--- config.mk ---
export PLATFORM = ihp-sg13g2
export DESIGN_NAME = uniq_extract_flat
export DESIGN_NICKNAME = d
export VERILOG_FILES = /design/src/rtl/uniq_extract_if.sv /design/src/rtl/uniq_extract.sv /design/src/flat_wrapper.sv
export SDC_FILE = /design/constraint.sdc
export NUM_CORES = 1
export LEC_CHECK = 0
export BUFFER_PORTS_ARGS = -buffer_cell sg13g2_buf_4
export CAP_MARGIN = 0
export CORE_AREA = 20 20 569 627
export CTS_CLUSTER_SIZE = 6
export DETAILED_ROUTE_END_ITERATION = 16
export DIE_AREA = 0 0 589 647
export PLACE_DENSITY = 0.56
export SYNTH_ARGS = -nofsm -noshare
export SYNTH_HDL_FRONTEND = slang
export SYNTH_SLANG_ARGS = --single-unit
export TNS_END_PERCENT = 20
--- constraint.sdc ---
create_clock -name clk -period 2.2 [get_ports clk]
set_clock_uncertainty 0.2 [all_clocks]
set_input_delay 0.22 -clock clk [delete_from_list [all_inputs] [get_ports clk]]
set_output_delay 0.22 -clock clk [all_outputs]
set_load 0.005 [all_outputs]
--- src/rtl/uniq_extract_if.sv ---
// Bundle for uniq_extract: A write port, start/len request, status and B read port.
// The DUT takes the slave modport and the driver takes the master modport.
interface uniq_extract_if #(
  parameter int WIDTH = 32,
  parameter int DEPTH = 16,
  parameter int AW    = $clog2(DEPTH),
  parameter int CW    = $clog2(DEPTH + 1)
);
  logic             wr_en;
  logic [AW-1:0]    wr_addr;
  logic [WIDTH-1:0] wr_data;
  logic [CW-1:0]    len;
  logic             start;
  logic             busy;
  logic             done;
  logic [CW-1:0]    count;
  logic [AW-1:0]    rd_addr;
  logic [WIDTH-1:0] rd_data;

  modport master (
    output wr_en, wr_addr, wr_data, len, start, rd_addr,
    input  busy, done, count, rd_data
  );

  modport slave (
    input  wr_en, wr_addr, wr_data, len, start, rd_addr,
    output busy, done, count, rd_data
  );
endinterface

--- src/rtl/uniq_extract.sv ---
// Extracts the unique elements of A[0..L-1] into B and reports how many were found.
// Optional UNIQ_SORT_EN: selection-sorts A in place first, so B comes out ascending.
module uniq_extract #(
  parameter int WIDTH = 32,
  parameter int DEPTH = 16,
  parameter int AW    = $clog2(DEPTH),
  parameter int CW    = $clog2(DEPTH + 1)
) (
  input logic          clk,
  input logic          rst,
  uniq_extract_if.slave bus
);
  // One extra bit lets an index reach DEPTH without wrapping.
  localparam int NW = CW + 1;

  typedef enum logic [1:0] {
    IDLE = 2'd0,
`ifdef UNIQ_SORT_EN
    SORT = 2'd1,
`endif
    SCAN = 2'd2,
    FIN  = 2'd3
  } state_e;

  state_e           state_q, state_d;
  logic [WIDTH-1:0] a_q [DEPTH];
  logic [WIDTH-1:0] a_d [DEPTH];
  logic [WIDTH-1:0] b_q [DEPTH];
  logic [WIDTH-1:0] b_d [DEPTH];
  logic [CW-1:0]    l_q, l_d;
  logic [NW-1:0]    m_q, m_d;
  logic [NW-1:0]    j_q, j_d;
  logic [NW-1:0]    k_q, k_d;
  logic             busy_q, busy_d;
  logic             done_q, done_d;
  logic [CW-1:0]    count_q, count_d;
  logic [WIDTH-1:0] rd_data_q, rd_data_d;
  logic [NW-1:0]    l_ext;
  logic [NW-1:0]    m_next;
  logic [WIDTH-1:0] a_m;
`ifdef UNIQ_SORT_EN
  logic [NW-1:0]    i_q, i_d;
  logic [NW-1:0]    mi_q, mi_d;
  logic [NW-1:0]    k_dec;
`endif

  assign bus.busy    = busy_q;
  assign bus.done    = done_q;
  assign bus.count   = count_q;
  assign bus.rd_data = rd_data_q;

  // Next-state, datapath and output computation.
  always_comb begin
    state_d   = state_q;
    a_d       = a_q;
    b_d       = b_q;
    l_d       = l_q;
    m_d       = m_q;
    j_d       = j_q;
    k_d       = k_q;
    busy_d    = busy_q;
    done_d    = 1'b0;
    count_d   = count_q;
    rd_data_d = b_q[bus.rd_addr];
    l_ext     = {1'b0, l_q};
    m_next    = m_q + NW'(1);
    a_m       = a_q[m_q[AW-1:0]];
`ifdef UNIQ_SORT_EN
    i_d       = i_q;
    mi_d      = mi_q;
    k_dec     = k_q - NW'(1);
`endif
    case (state_q)
      IDLE: begin
        // The write lands on the same edge that accepts start, so the run sees it.
        if (bus.wr_en) begin
          a_d[bus.wr_addr] = bus.wr_data;
        end else begin
          a_d = a_q;
        end
        if (bus.start) begin
          l_d     = (bus.len > CW'(DEPTH)) ? CW'(DEPTH) : bus.len;
          m_d     = '0;
          j_d     = '0;
          k_d     = '0;
          count_d = '0;
          busy_d  = 1'b1;
`ifdef UNIQ_SORT_EN
          i_d     = '0;
          mi_d    = '0;
          j_d     = NW'(1);
          state_d = (bus.len == CW'(0)) ? FIN : SORT;
`else
          state_d = (bus.len == CW'(0)) ? FIN : SCAN;
`endif
        end else begin
          state_d = IDLE;
        end
      end
`ifdef UNIQ_SORT_EN
      SORT: begin
        if (i_q + NW'(1) >= l_ext) begin
          state_d = SCAN;
          m_d     = '0;
          j_d     = '0;
        end else if (j_q < l_ext) begin
          if (a_q[j_q[AW-1:0]] < a_q[mi_q[AW-1:0]]) begin
            mi_d = j_q;
          end else begin
            mi_d = mi_q;
          end
          j_d = j_q + NW'(1);
        end else begin
          // End of pass: one cycle to swap the minimum into position i.
          a_d[i_q[AW-1:0]]  = a_q[mi_q[AW-1:0]];
          a_d[mi_q[AW-1:0]] = a_q[i_q[AW-1:0]];
          i_d  = i_q + NW'(1);
          mi_d = i_q + NW'(1);
          j_d  = i_q + NW'(2);
        end
      end
      SCAN: begin
        // Sorted input: duplicates are adjacent, so only the last entry of B matters.
        if ((k_q == NW'(0)) || (a_m != b_q[k_dec[AW-1:0]])) begin
          b_d[k_q[AW-1:0]] = a_m;
          k_d = k_q + NW'(1);
        end else begin
          k_d = k_q;
        end
        m_d     = m_next;
        state_d = (m_next >= l_ext) ? FIN : SCAN;
      end
`else
      SCAN: begin
        if (j_q < k_q) begin
          if (a_m == b_q[j_q[AW-1:0]]) begin
            m_d     = m_next;
            j_d     = '0;
            state_d = (m_next >= l_ext) ? FIN : SCAN;
          end else begin
            j_d = j_q + NW'(1);
          end
        end else begin
          b_d[k_q[AW-1:0]] = a_m;
          k_d     = k_q + NW'(1);
          m_d     = m_next;
          j_d     = '0;
          state_d = (m_next >= l_ext) ? FIN : SCAN;
        end
      end
`endif
      FIN: begin
        done_d  = 1'b1;
        busy_d  = 1'b0;
        count_d = k_q[CW-1:0];
        state_d = IDLE;
      end
      default: begin
        state_d = IDLE;
        busy_d  = 1'b0;
      end
    endcase
  end

  // Control and output registers with synchronous reset.
  always_ff @(posedge clk) begin
    if (rst) begin
      state_q   <= IDLE;
      l_q       <= '0;
      m_q       <= '0;
      j_q       <= '0;
      k_q       <= '0;
      busy_q    <= 1'b0;
      done_q    <= 1'b0;
      count_q   <= '0;
      rd_data_q <= '0;
`ifdef UNIQ_SORT_EN
      i_q       <= '0;
      mi_q      <= '0;
`endif
    end else begin
      state_q   <= state_d;
      l_q       <= l_d;
      m_q       <= m_d;
      j_q       <= j_d;
      k_q       <= k_d;
      busy_q    <= busy_d;
      done_q    <= done_d;
      count_q   <= count_d;
      rd_data_q <= rd_data_d;
`ifdef UNIQ_SORT_EN
      i_q       <= i_d;
      mi_q      <= mi_d;
`endif
    end
  end

  // Storage arrays carry no reset so their contents survive rst.
  always_ff @(posedge clk) begin
    a_q <= a_d;
    b_q <= b_d;
  end
endmodule

--- src/flat_wrapper.sv ---
// flat-port wrapper written by rule: the top's interface ports become plain ports
module uniq_extract_flat 
#(
  parameter int WIDTH = 32,
  parameter int DEPTH = 16,
  parameter int AW    = $clog2(DEPTH),
  parameter int CW    = $clog2(DEPTH + 1)
)
  (clk, rst, bus_wr_en, bus_wr_addr, bus_wr_data, bus_len, bus_start, bus_rd_addr, bus_busy, bus_done, bus_count, bus_rd_data);
  uniq_extract_if #(.WIDTH(WIDTH), .DEPTH(DEPTH), .AW(AW), .CW(CW)) bus_i ();
  input logic clk;
  input logic rst;
  input wire logic [$bits(bus_i.wr_en)-1:0] bus_wr_en;
  input wire logic [$bits(bus_i.wr_addr)-1:0] bus_wr_addr;
  input wire logic [$bits(bus_i.wr_data)-1:0] bus_wr_data;
  input wire logic [$bits(bus_i.len)-1:0] bus_len;
  input wire logic [$bits(bus_i.start)-1:0] bus_start;
  input wire logic [$bits(bus_i.rd_addr)-1:0] bus_rd_addr;
  output wire logic [$bits(bus_i.busy)-1:0] bus_busy;
  output wire logic [$bits(bus_i.done)-1:0] bus_done;
  output wire logic [$bits(bus_i.count)-1:0] bus_count;
  output wire logic [$bits(bus_i.rd_data)-1:0] bus_rd_data;
  assign bus_i.wr_en = bus_wr_en;
  assign bus_i.wr_addr = bus_wr_addr;
  assign bus_i.wr_data = bus_wr_data;
  assign bus_i.len = bus_len;
  assign bus_i.start = bus_start;
  assign bus_i.rd_addr = bus_rd_addr;
  assign bus_busy = bus_i.busy;
  assign bus_done = bus_i.done;
  assign bus_count = bus_i.count;
  assign bus_rd_data = bus_i.rd_data;
  uniq_extract #(.WIDTH(WIDTH), .DEPTH(DEPTH), .AW(AW), .CW(CW)) u_core (.clk(clk), .rst(rst), .bus(bus_i));
endmodule
Yosys cells after proc, flatten, opt, wreduce, memory -nomap -nowiden
Cells that the tools add are included.

Bits in registers: 1088. Input port bits: 49. Output and inout port bits: 39. Logic and storage cells: 117.

Add/subtract/negate cells: 3. Order comparisons: 10. Equal/unequal tests: 6. Multiplexer cells: 36. Bitwise logic cells: 7. Reductions and logical operators: 14.

Operators with widths (count): $bwmux 512 (2); $bmux 32 s4 (3); $demux 32 s4 (2); $mux 32 (8); $mux 6 (6); $pmux 6 s2 (3); $eq 32x32->1 (1); $ge 5x5->1 const B (5); $not 4->5 (5); $add 6x1->6 const B (3); $reduce_and 2->1 (6); $lt 5x1->1 const B (2); $mux 5 (2); $pmux 5 s2 (1); $ge 6x5->1 (1); $lt 6x6->1 (1); $mux 2 (3); $reduce_and 3->1 (2); $gt 5x5->1 const B (1); $logic_not 5->1 (1); $eq 2x2->1 const B (2); $mux 1 (4); $ne 2x2->1 const B (2); $pmux 2 s2 (1); other kinds (6) (9).

Longest topological paths before layout
Gate-level depths: netlist of run 1.

Word-level depth: 8. Depth in mapped cells: 16. Mapped depth without buffers: 11.

Least setup slack after synthesis of run 1
No wires, ideal clock.

Path kind: register to register. Start: reg u_core.m_q[0]. End: reg u_core.m_q[2]. Setup time: 0.126 ns. Arrival: 1.872 ns. Required time: 1.874 ns. Slack: 0.002 ns. Stages on the path, launching flop included: 15. Path buffers: 6. Period minus slack after synthesis: 2.198 ns. Cells stage by stage: dfrbpq_1 -> buf_16 -> buf_16 -> buf_16 -> buf_8 -> mux4_1 -> a221oi_1 -> buf_4 -> xnor2_1 -> nand4_1 -> nor4_2 -> a21o_2 -> buf_8 -> mux2_1 -> a21oi_1.

Cells in the longest elaborated chain, start to end: 7. Elaborated cells between the ends (all ways): 11. Those cells by class: 1 x add/sub; 2 x eq/ne; 6 x mux; 1 x bitwise; 1 x reduce/logical.

Ends and longest elaborated chain: from (decl) (RTL line uniq_extract.sv:31) `logic [NW-1:0] m_q, m_d;`; from (signal assigned) (RTL line uniq_extract.sv:184) `m_q <= m_d;`; $not 4->5 (implied by the code) (RTL line uniq_extract.sv:67) `a_m = a_q[m_q[AW-1:0]];`; $bmux 32 s4 (RTL line uniq_extract.sv:67); $mux 32 (implied by the code) (2 in a row) (RTL line uniq_extract.sv:67); $eq 32x32->1 (RTL line uniq_extract.sv:136) `if (a_m == b_q[j_q[AW-1:0]]) begin`; $ne 3x3->1 (no source line); $reduce_and 3->1 (no source line).

Several ways; a longest one is shown, not always the timed one. The select of a mux whose other input is x is not followed. A chain may end at the register's enable or synchronous reset.

Worst setup path after layout of run 1
Same ends and word-level chain as after synthesis.

==> results.json, run 1 <==
{
  "grt_pass1_wl_mm": 323.3,
  "peakVddDrop_uv": 36850,
  "drc_errors": 0,
  "synth_seq_area_share": 0.5379,
  "floorplan.initialDensity": 0.3005,
  "cp.required_ns": 2.30,
  "timing_worst_slew_pin_value_ns": 0.5343,
  "cts_tree": "built",
  "areaGrowthSynthToFinish_pct": 31.61,
  "portBuffers": 87,
  "initial_antenna_violation_count": 3,
  "metal2Wirelength_mm": 119.0,
  "metal3_routed_wl_mm": 102.1,
  "violations": "max-fanout violations, negative setup slack",
  "max_freq_ghz": 0.3686,
  "power_density_nw_per_um2": 480.0,
  "route.detailed.vias_per_inst": 5.951,
  "slew_headroom": 0.7869,
  "post-place-cells": 5722,
  "floorplan.die_area_sq_um": 381100,
  "wire_length_on_metal4_mm": 3.056,
  "detailed_place_hpwl_mm": 169.6,
  "end_kind": "flip-flop",
  "post_synth_inst_count": 3968,
  "cts_root_buf": "buf_16",
  "post_route_cells_drive_above_1_share": 0.1651,
  "cts_buffers": 231,
  "core-area_sq_um": 329700,
  "post_synthesis_register_bit_count": 1088,
  "finish.instance_area_sq_um": 130400,
  "route.detailed.wl_per_inst_microns": 36.82,
  "outcome": "finished with violations",
  "layout.filler_cells": 19300,
  "grt_use_total": 0.07472,
  "period_share": 1.233,
  "tapcell.inserted": 0,
  "fin_tns_setup_ns": -8.990,
  "pin_count_of_the_biggest_net_entering_global_routing": 17,
  "first_pass_drt_iterations": 5,
  "leakage_nw": 13530,
  "detailed_place.area_sq_um": 114700,
  "synth_cell_types": 39,
  "critical_path_class": "reg -> reg",
  "path_max_fanout": 8,
  "final_antenna_net_count": 0,
  "final_cells": 6089,
  "worst-r2r-setup-slack_ns": -0.51,
  "critical_path_arrival_ns": 2.81,
  "ys_warn_count": 1,
  "startpoint_type": "flip-flop",
  "max_capacitance_violation_total": 0,
  "finalHoldViolCount": 0,
  "clk_transition_reported_paths_ns": 0.02,
  "io_pins": 88,
  "max_root_sink_buffers": 4,
  "dieHeight_microns": 647,
  "setup-violations-final": 140,
  "cts_htree_levels": 5,
  "timing.final.max_slew_violations": 0,
  "min_period_ns": 2.713,
  "synth.cell_area_sq_um": 99090,
  "grt.overflow.total": 0,
  "totalWireLength_mm": 224.2,
  "core.rowCount": 159,
  "dr.first_iter.drc_count": 1619,
  "die_width_microns": 589,
  "num-nets-final": 6127,
  "finalWeightedCongestion": 0.4674,
  "grt_pass1_vias": 39160,
  "synthesis.area_per_instance_sq_um": 24.97,
  "worstSkewPairLatency_ns": 0.44,
  "postLayoutSetupSlackWorst_ns": -0.5128,
  "rsz_0062_raised_after_global_routing": "true",
  "hp-class": "reg -> reg",
  "p_total_mw": 62.59,
  "route.vias.total": 36230,
  "cts.sink_count": 1088,
  "pins_over_their_fanout_limit": 1
}
==> registers in the layout, indices dropped and copies added, names as in the netlist <==
register and count:
u_core.bus.busy 1, u_core.b_q 512, u_core.a_q 512, u_core.m_q 6
u_core.k_q 6, u_core.bus.count 5, u_core.state_q 2, u_core.bus.done 1
u_core.l_q 5, u_core.j_q 6, u_core.bus.rd_data 32
==> layout by cell type (no fill, tap or decap), types with 5 or more instances in the layout <==
| cell | instances |
|---|---|
| buf_2 | 178 |
| nor3_1 | 25 |
| tiehi | 1088 |
| a22oi_1 | 29 |
| nand3b_1 | 5 |
| xnor2_1 | 26 |
| nor2_1 | 64 |
| dfrbpq_2 | 5 |
| nand2_1 | 197 |
| and2_1 | 7 |
| dfrbpq_1 | 1083 |
| nor2b_1 | 46 |
| xor2_1 | 11 |
| and2_2 | 10 |
| a21oi_1 | 37 |
| nor2_2 | 6 |
| nand4_1 | 16 |
| nand2_2 | 101 |
| dlygate4sd3_1 | 64 |
| nor4_1 | 7 |
| mux4_1 | 377 |
| buf_4 | 150 |
| buf_1 | 584 |
| buf_16 | 321 |
| nand3_1 | 16 |
| o21ai_1 | 386 |
| a21oi_2 | 25 |
| buf_8 | 194 |
| a221oi_1 | 39 |
| nand2b_1 | 125 |
| mux2_1 | 836 |
==> layer usage <==
layer / global-route usage / share of wire
Metal2: 0.1775 / 0.53
Metal3: 0.1255 / 0.46
Metal4: 0.0003340 / 0.014
Metal5: 0 / 0.000018
==> Yosys cell counts (all sizes together) <==
library cell	count	area (sq um)
nor4	9	119.8
nor3	29	284.9
tiehi	1	7.258
dfrbpq	1088	53300
a21oi	62	616.9
and2	17	156.0
nand2	298	2163
inv	9	63.50
nor2	70	515.3
nor2b	46	417.3
nand3b	5	63.50
a22oi	29	314.6
a21o	7	92.53
nand3	16	145.2
nand2b	125	1134
nand4	16	174.2
or2	2	18.14
or3	1	12.70
xnor2	26	377.4
mux4	377	14360
a221oi	39	566.1
and4	1	14.52
xor2	11	159.7
o21ai	386	3502
or4	2	29.03
buf	460	5307
mux2	836	15170
==> repair_timing <==
action	CTS	global route
hold buffers	64	0
gates resized for setup	151	242
pin swaps	50	49
endpoints found under the hold margin	398	0
endpoints found under the setup margin	531	526
setup buffers	38	26
==> metrics by stage <==
stage / setup slack (ns) / hold slack, ns / util
floorplan: 0.001814 / 0.06993 / -
global placement: -0.9852 / 0.08355 / 0.3478
detailed placement: -0.9254 / 0.09032 / 0.3478
CTS: -0.5877 / 0.01544 / 0.3889
global route: -0.6643 / 0.04901 / 0.3954
finish: -0.5128 / 0.09561 / 0.3955
==> power breakdown <==
group	switching [mW]	internal (mW)	total, mW
clock network	7.02	15.9	22.9
registers	1.07	30.8	31.8
logic	3.30	4.52	7.82
==> layout make-up <==
cell class / count / area (sq um) / share of cell area
diodes: 2 / 10.89 / 0.00008348
clock buffers: 241 / 10930 / 0.08383
clock inverters: 1 / 10.89 / 0.00008348
inverters: 9 / 68.95 / 0.0005287
multi-input cells: 2410 / 40900 / 0.3136
flip-flops and latches: 1088 / 53310 / 0.4088
tie cells: 1088 / 7896 / 0.06055
repair buffers: 1250 / 17280 / 0.1325
==> worst paths after layout <==
path / end / cells after the start / from
setup / recovery: u_core.m_q[2] / 13 / u_core.m_q[0]
hold / removal: u_core.b_q[324] / 2 / u_core.b_q[324]
setup reg to reg: u_core.m_q[2] / 13 / u_core.m_q[0]
hold reg to reg: u_core.b_q[324] / 2 / u_core.b_q[324]
==> worst max-delay path, stage by stage (launching register included) <==
cell,delay (ns)
dfrbpq_2,0.24
buf_16,0.11
buf_16,0.07
buf_16,0.07
mux4_1,0.23
mux4_1,0.22
buf_8,0.11
xnor2_1,0.24
nand4_1,0.25
nor4_2,0.24
buf_2,0.15
a21o_2,0.18
mux2_1,0.20
a21oi_2,0.06
==> logic make-up after synthesis <==
group / after synthesis / share of synthesized area
other: 1 / 0.00007324
muxes: 1213 / 0.2981
DFF: 1088 / 0.5379
AOI/OAI and AO/OA: 523 / 0.05139
buffers and inverters: 469 / 0.05420
xor gates and xnor gates: 37 / 0.005420
and+or+nand+nor: 637 / 0.05296
Power figures use the tool's default switching activity.
==> run 2, diff against run 1 <==
CORE_AREA = 17 17 566 624   (was 20 20 569 627)
DIE_AREA = 0 0 583 641   (was 0 0 589 647)
SETUP_SLACK_MARGIN = 0.02   (was not set)
==> results.json, run 2 (synthesis gave the netlist of run 1 again) <==
{
  "detailed_place.area_sq_um": 116300,
  "critical_path_class": "reg -> reg",
  "initial_antenna_violation_count": 2,
  "floorplan.initialDensity": 0.2986,
  "route.detailed.vias_per_inst": 5.939,
  "fin_tns_setup_ns": -18.31,
  "whs_path_depth": 3,
  "mostFrequentLayoutCells": "1088 x tiehi, 1082 x dfrbpq_1, 836 x mux2_1",
  "totalWireLength_mm": 229.6,
  "tapcell.inserted": 0,
  "grt_pass1_wl_mm": 331.4,
  "cts_tree": "built",
  "power_switching_mw": 11.62,
  "slew_headroom": 0.7895,
  "die_width_microns": 583,
  "final_common_cell": "tiehi",
  "leakage_nw": 13570,
  "core.rowCount": 160,
  "first_pass_drt_iterations": 5,
  "pwr-share-seq": 0.503,
  "critical-path-slowest-cell": "nand4_1",
  "detailed_place_hpwl_mm": 173.3,
  "startpoint_type": "flip-flop",
  "switching_power_share_of_the_total": 0.1839,
  "finish.instance_area_sq_um": 131700,
  "hp-class": "in -> reg",
  "finalWeightedCongestion": 0.4619,
  "violations": "max-fanout violations, negative setup slack",
  "final_util": 0.3970,
  "post-place-ws_ns": -1.377,
  "path_max_fanout": 7,
  "drc_errors": 0,
  "portBuffers": 87,
  "cts_buffers": 231,
  "internal-power_mw": 51.59,
  "core-area_sq_um": 331800,
  "post_route_cells_drive_above_1_share": 0.1523,
  "areaGrowthSynthToFinish_pct": 32.94,
  "max_capacitance_violation_total": 0,
  "num-nets-final": 6318,
  "io_pins": 88,
  "min_period_ns": 3.218,
  "end_kind": "flip-flop",
  "floorplan.die_area_sq_um": 373700,
  "dieHeight_microns": 641,
  "grt.overflow.total": 0,
  "cts_htree_levels": 5,
  "outcome": "finished with violations",
  "dr.first_iter.drc_count": 1705,
  "clk_transition_reported_paths_ns": 0.02,
  "grt_pass1_vias": 40120,
  "post-place-cells": 5905,
  "metal3_routed_wl_mm": 104.6,
  "route.vias.total": 37290,
  "timing.final.max_slew_violations": 0,
  "metal2Wirelength_mm": 122.0,
  "rsz_0062_raised_after_global_routing": "true",
  "power_density_nw_per_um2": 480.0,
  "final.hold.worst_slack_ns": 0.07866,
  "period_share": 1.463,
  "max_freq_ghz": 0.3108,
  "cts_root_buf": "buf_16",
  "worstSkewPairLatency_ns": 0.43,
  "route.detailed.wl_per_inst_microns": 36.57,
  "wire_length_on_metal4_mm": 3.015,
  "p_total_mw": 63.23,
  "cts.sink_count": 1088,
  "cpPeakStageDelay_ns": 0.57,
  "final_antenna_net_count": 0,
  "max_root_sink_buffers": 4,
  "critPathMostFrequentCell": "buf_16",
  "final_cells": 6279,
  "critical_path_arrival_ns": 3.31,
  "finalHoldViolCount": 0,
  "share_comb_of_total_power": 0.133,
  "grt_use_total": 0.07769,
  "cp_cell_sequence": "buf_8 -> buf_16 -> buf_1 -> buf_16 -> buf_16 -> buf_8 -> nor2_2 -> buf_2 -> nand3_1 -> nand3_1 -> a21oi_2 -> xnor2_1 -> nand4_1 -> nor4_2 -> buf_2 -> a21o_2 -> mux2_1 -> a21oi_1",
  "pins_over_their_fanout_limit": 1,
  "r2r.worst_path.cells": 18,
  "power_share_of_the_clock_group": 0.364,
  "pin_count_of_the_biggest_net_entering_global_routing": 17,
  "postLayoutSetupSlackWorst_ns": -1.018,
  "cp.required_ns": 2.30,
  "timing_worst_slew_pin_value_ns": 0.5278,
  "setup-violations-final": 139,
  "peakVddDrop_uv": 27860
}
[run 2: changes by cell type in the layout (fill, tap and decap cells not counted), sizes merged]
cell / delta
dlygate4sd3: -5
antennanp: -1
buf: +196
[run 2: routing by layer]
layer | up-vias | share of wire | global-route usage
Metal1 | 19410 | - | -
Metal4 | 0 | 0.013 | 0.0007910
Metal3 | 414 | 0.46 | 0.1314
Metal2 | 17470 | 0.53 | 0.1826
Metal5 | - | 0 | 0
[run 2: power groups by stage]
stage	Sequential [mW]	Clock, mW	Combinational [mW]
floorplan	31.6	0	5.16
global placement	32.0	0	7.74
detailed placement	32.0	0	7.79
CTS	31.8	23.2	8.30
global route	32.0	24.0	9.12
finish	31.8	23.0	8.43
[run 2: area by class of cell]
cell class                      instances  area, sq um
Clock buffer                          241        10930
Clock inverter                          1        10.89
Antenna cell                            1        5.443
Inverter                                9        72.58
Sequential cell                      1088        53310
Fill cell                           19480       200100
Multi-Input combinational cell       2410        40580
Timing Repair Buffer                 1441        18920
Tie cell                             1088         7896
[run 2: timing repair]
item	4_1_cts	5_1_grt
hold buffers	59	0
resized for setup	196	176
endpoints found under the hold margin	367	0
endpoints found under the setup margin	530	532
setup buffers	37	48
pin swaps	41	45
[run 2: path summary, 6_finish.rpt]
check                                     start                    end  slack, ns
worst max-delay path              u_core.m_q[1]          u_core.m_q[2]      -1.02
worst min-delay path             bus_rd_addr[1]  u_core.bus.rd_data[1]       0.08
worst max register to register    u_core.m_q[1]          u_core.m_q[2]      -1.02
worst min register to register  u_core.b_q[312]        u_core.b_q[312]       0.10
[run 2: worst max-delay path, delay by kind of cell, from the launching register on]
kind                      cells  cell delay [ns]
muxes                         1             0.18
AOI/OAI and AO/OA             3             0.42
and+or+nand+nor               5             0.99
xor gates and xnor gates      1             0.37
DFF                           1             0.20
buffers and inverters         8             0.74
==> run 3, diff against run 2 <==
GPL_TIMING_DRIVEN = 0   (was not set)
RECOVER_POWER = 50   (was not set)
SLEW_MARGIN = 20   (was not set)
==> results.json, run 3 (synthesis gave the netlist of run 1 again) <==
{
  "finalWeightedCongestion": 0.4811,
  "critical-path-slowest-cell": "buf_1",
  "leakage_nw": 13680,
  "areaGrowthSynthToFinish_pct": 32.25,
  "power_density_nw_per_um2": 485.5,
  "p_total_mw": 63.62,
  "end_kind": "flip-flop",
  "rsz_0062_raised_after_global_routing": "true",
  "critical_path_arrival_ns": 3.43,
  "postLayoutSetupSlackWorst_ns": -1.130,
  "finalHoldViolCount": 0,
  "outcome": "finished with violations",
  "detailed_place_hpwl_mm": 235.7,
  "post-place-cells": 5444,
  "timing.final.max_slew_violations": 0,
  "layout.filler_cells": 19320,
  "num-nets-final": 5935,
  "critical_path_class": "reg -> reg",
  "cp_cell_sequence": "buf_8 -> buf_2 -> buf_1 -> mux4_1 -> mux2_1 -> o21ai_1 -> xnor2_1 -> nand4_1 -> nor4_2 -> buf_4 -> a21o_2 -> buf_8 -> mux2_1 -> a21oi_2",
  "cts.sink_count": 1088,
  "finish.instance_area_sq_um": 131000,
  "min_period_ns": 3.330,
  "cts_root_buf": "buf_16",
  "drc_errors": 0,
  "first_pass_drt_iterations": 5,
  "hp-class": "reg -> reg",
  "core.rowCount": 160,
  "die_width_microns": 583,
  "cts_tree": "built",
  "grt_pass1_vias": 39680,
  "grt_use_total": 0.1039,
  "tapcell.inserted": 0,
  "dieHeight_microns": 641,
  "cpPeakStageDelay_ns": 0.49,
  "totalWireLength_mm": 310.4,
  "max_root_sink_buffers": 4,
  "final_antenna_net_count": 0,
  "grt_pass1_wl_mm": 409.7,
  "post_route_cells_drive_above_1_share": 0.1506,
  "peakVddDrop_uv": 10010,
  "pins_over_their_fanout_limit": 1,
  "core-area_sq_um": 331800,
  "detailed_place.area_sq_um": 110100,
  "timing_worst_slew_pin_value_ns": 0.8108,
  "route.vias.total": 39900,
  "path_max_fanout": 8,
  "startpoint_type": "flip-flop",
  "grt.overflow.total": 0,
  "clk_transition_reported_paths_ns": 0.02,
  "period_share": 1.514,
  "portBuffers": 46,
  "final_cells": 5895,
  "final_common_cell": "tiehi",
  "count_of_inserted_antenna_diode_cells": 0,
  "cts_htree_levels": 5,
  "cts_buffers": 231,
  "setup-violations-final": 583,
  "initial_antenna_violation_count": 5,
  "io_pins": 88,
  "max_capacitance_violation_total": 0,
  "worstSkewPairLatency_ns": 0.44,
  "pin_count_of_the_biggest_net_entering_global_routing": 17,
  "floorplan.initialDensity": 0.2986,
  "violations": "max-fanout violations, negative setup slack",
  "max_freq_ghz": 0.3003,
  "cp.required_ns": 2.30,
  "route.detailed.wl_per_inst_microns": 52.66,
  "route.detailed.vias_per_inst": 6.769,
  "mostFrequentLayoutCells": "1088 x tiehi, 1083 x dfrbpq_1, 834 x mux2_1",
  "floorplan.die_area_sq_um": 373700,
  "slew_headroom": 0.6767,
  "dr.first_iter.drc_count": 3484
}
## run 3: cell types whose count changed in the layout (fill, tap and decap cells not counted), sizes merged
cell / change
buf: -401
dlygate4sd2: +33
dlygate4sd3: -15
antennanp: -1
## run 3: power by group
group	switching, mW	internal (mW)
sequential	1.11	30.8
combinational	3.90	4.76
clock	7.17	15.9
total	12.2	51.4
## run 3: final timing paths
| check | start | cells past startpoint | slack (ns) | endpoint |
|---|---|---|---|---|
| hold / removal | u_core.b_q[443] | 2 | 0.1 | u_core.b_q[443] |
| hold reg to reg | u_core.b_q[443] | 2 | 0.1 | u_core.b_q[443] |
| setup reg to reg | u_core.j_q[2] | 14 | -1.13 | u_core.m_q[2] |
| setup / recovery | u_core.j_q[2] | 14 | -1.13 | u_core.m_q[2] |
## run 3: layout make-up
| type | instances | area, sq um | share of cell area |
|---|---|---|---|
| multi-input combinational | 2410 | 40650 | 0.3102 |
| tie | 1088 | 7896 | 0.06026 |
| sequential | 1088 | 53310 | 0.4068 |
| clock inverter | 1 | 10.89 | 0.00008307 |
| inverter | 9 | 96.16 | 0.0007338 |
| timing repair buffer | 601 | 10720 | 0.08183 |
| clock buffer | 241 | 10930 | 0.08342 |
| buffer | 457 | 7434 | 0.05672 |
## run 3: repair_timing
item,in CTS,in global routing
endpoints found under the hold margin,267,0
setup buffers,101,68
hold buffers,44,0
endpoints found under the setup margin,829,897
pin swaps,62,38
gates resized for setup,818,232
## run 3: through the flow
step | setup slack [ns] | setup TNS (ns) | hold slack, ns | util
floorplan | 0.02508 | 0 | 0.06993 | -
global placement | -1.504 | -119.39 | 0.08129 | 0.3244
detailed placement | -3.292 | -824.02 | 0.08863 | 0.3319
CTS | -1.100 | -58.15 | 0.01335 | 0.3887
global route | -1.259 | -172.10 | 0.06004 | 0.3949
finish | -1.130 | -73.28 | 0.09728 | 0.3949
## run 3: layer usage
metal / GRT usage / wire, microns / vias up
Metal4: 0.01277 / 22200 / 59
Metal2: 0.2410 / 151500 / 19530
Metal3: 0.1671 / 135500 / 1670
Metal5: 0.001446 / 1281 / -
Metal1: - / - / 18640
## run 3: critical path, delay by kind of cell (launching register included)
kind                      cells  cell delay, ns
DFF                           1            0.22
and+or+nand+nor               2            0.59
buffers and inverters         5            1.02
xor gates and xnor gates      1            0.16
AOI/OAI and AO/OA             3            0.31
muxes                         3            0.68
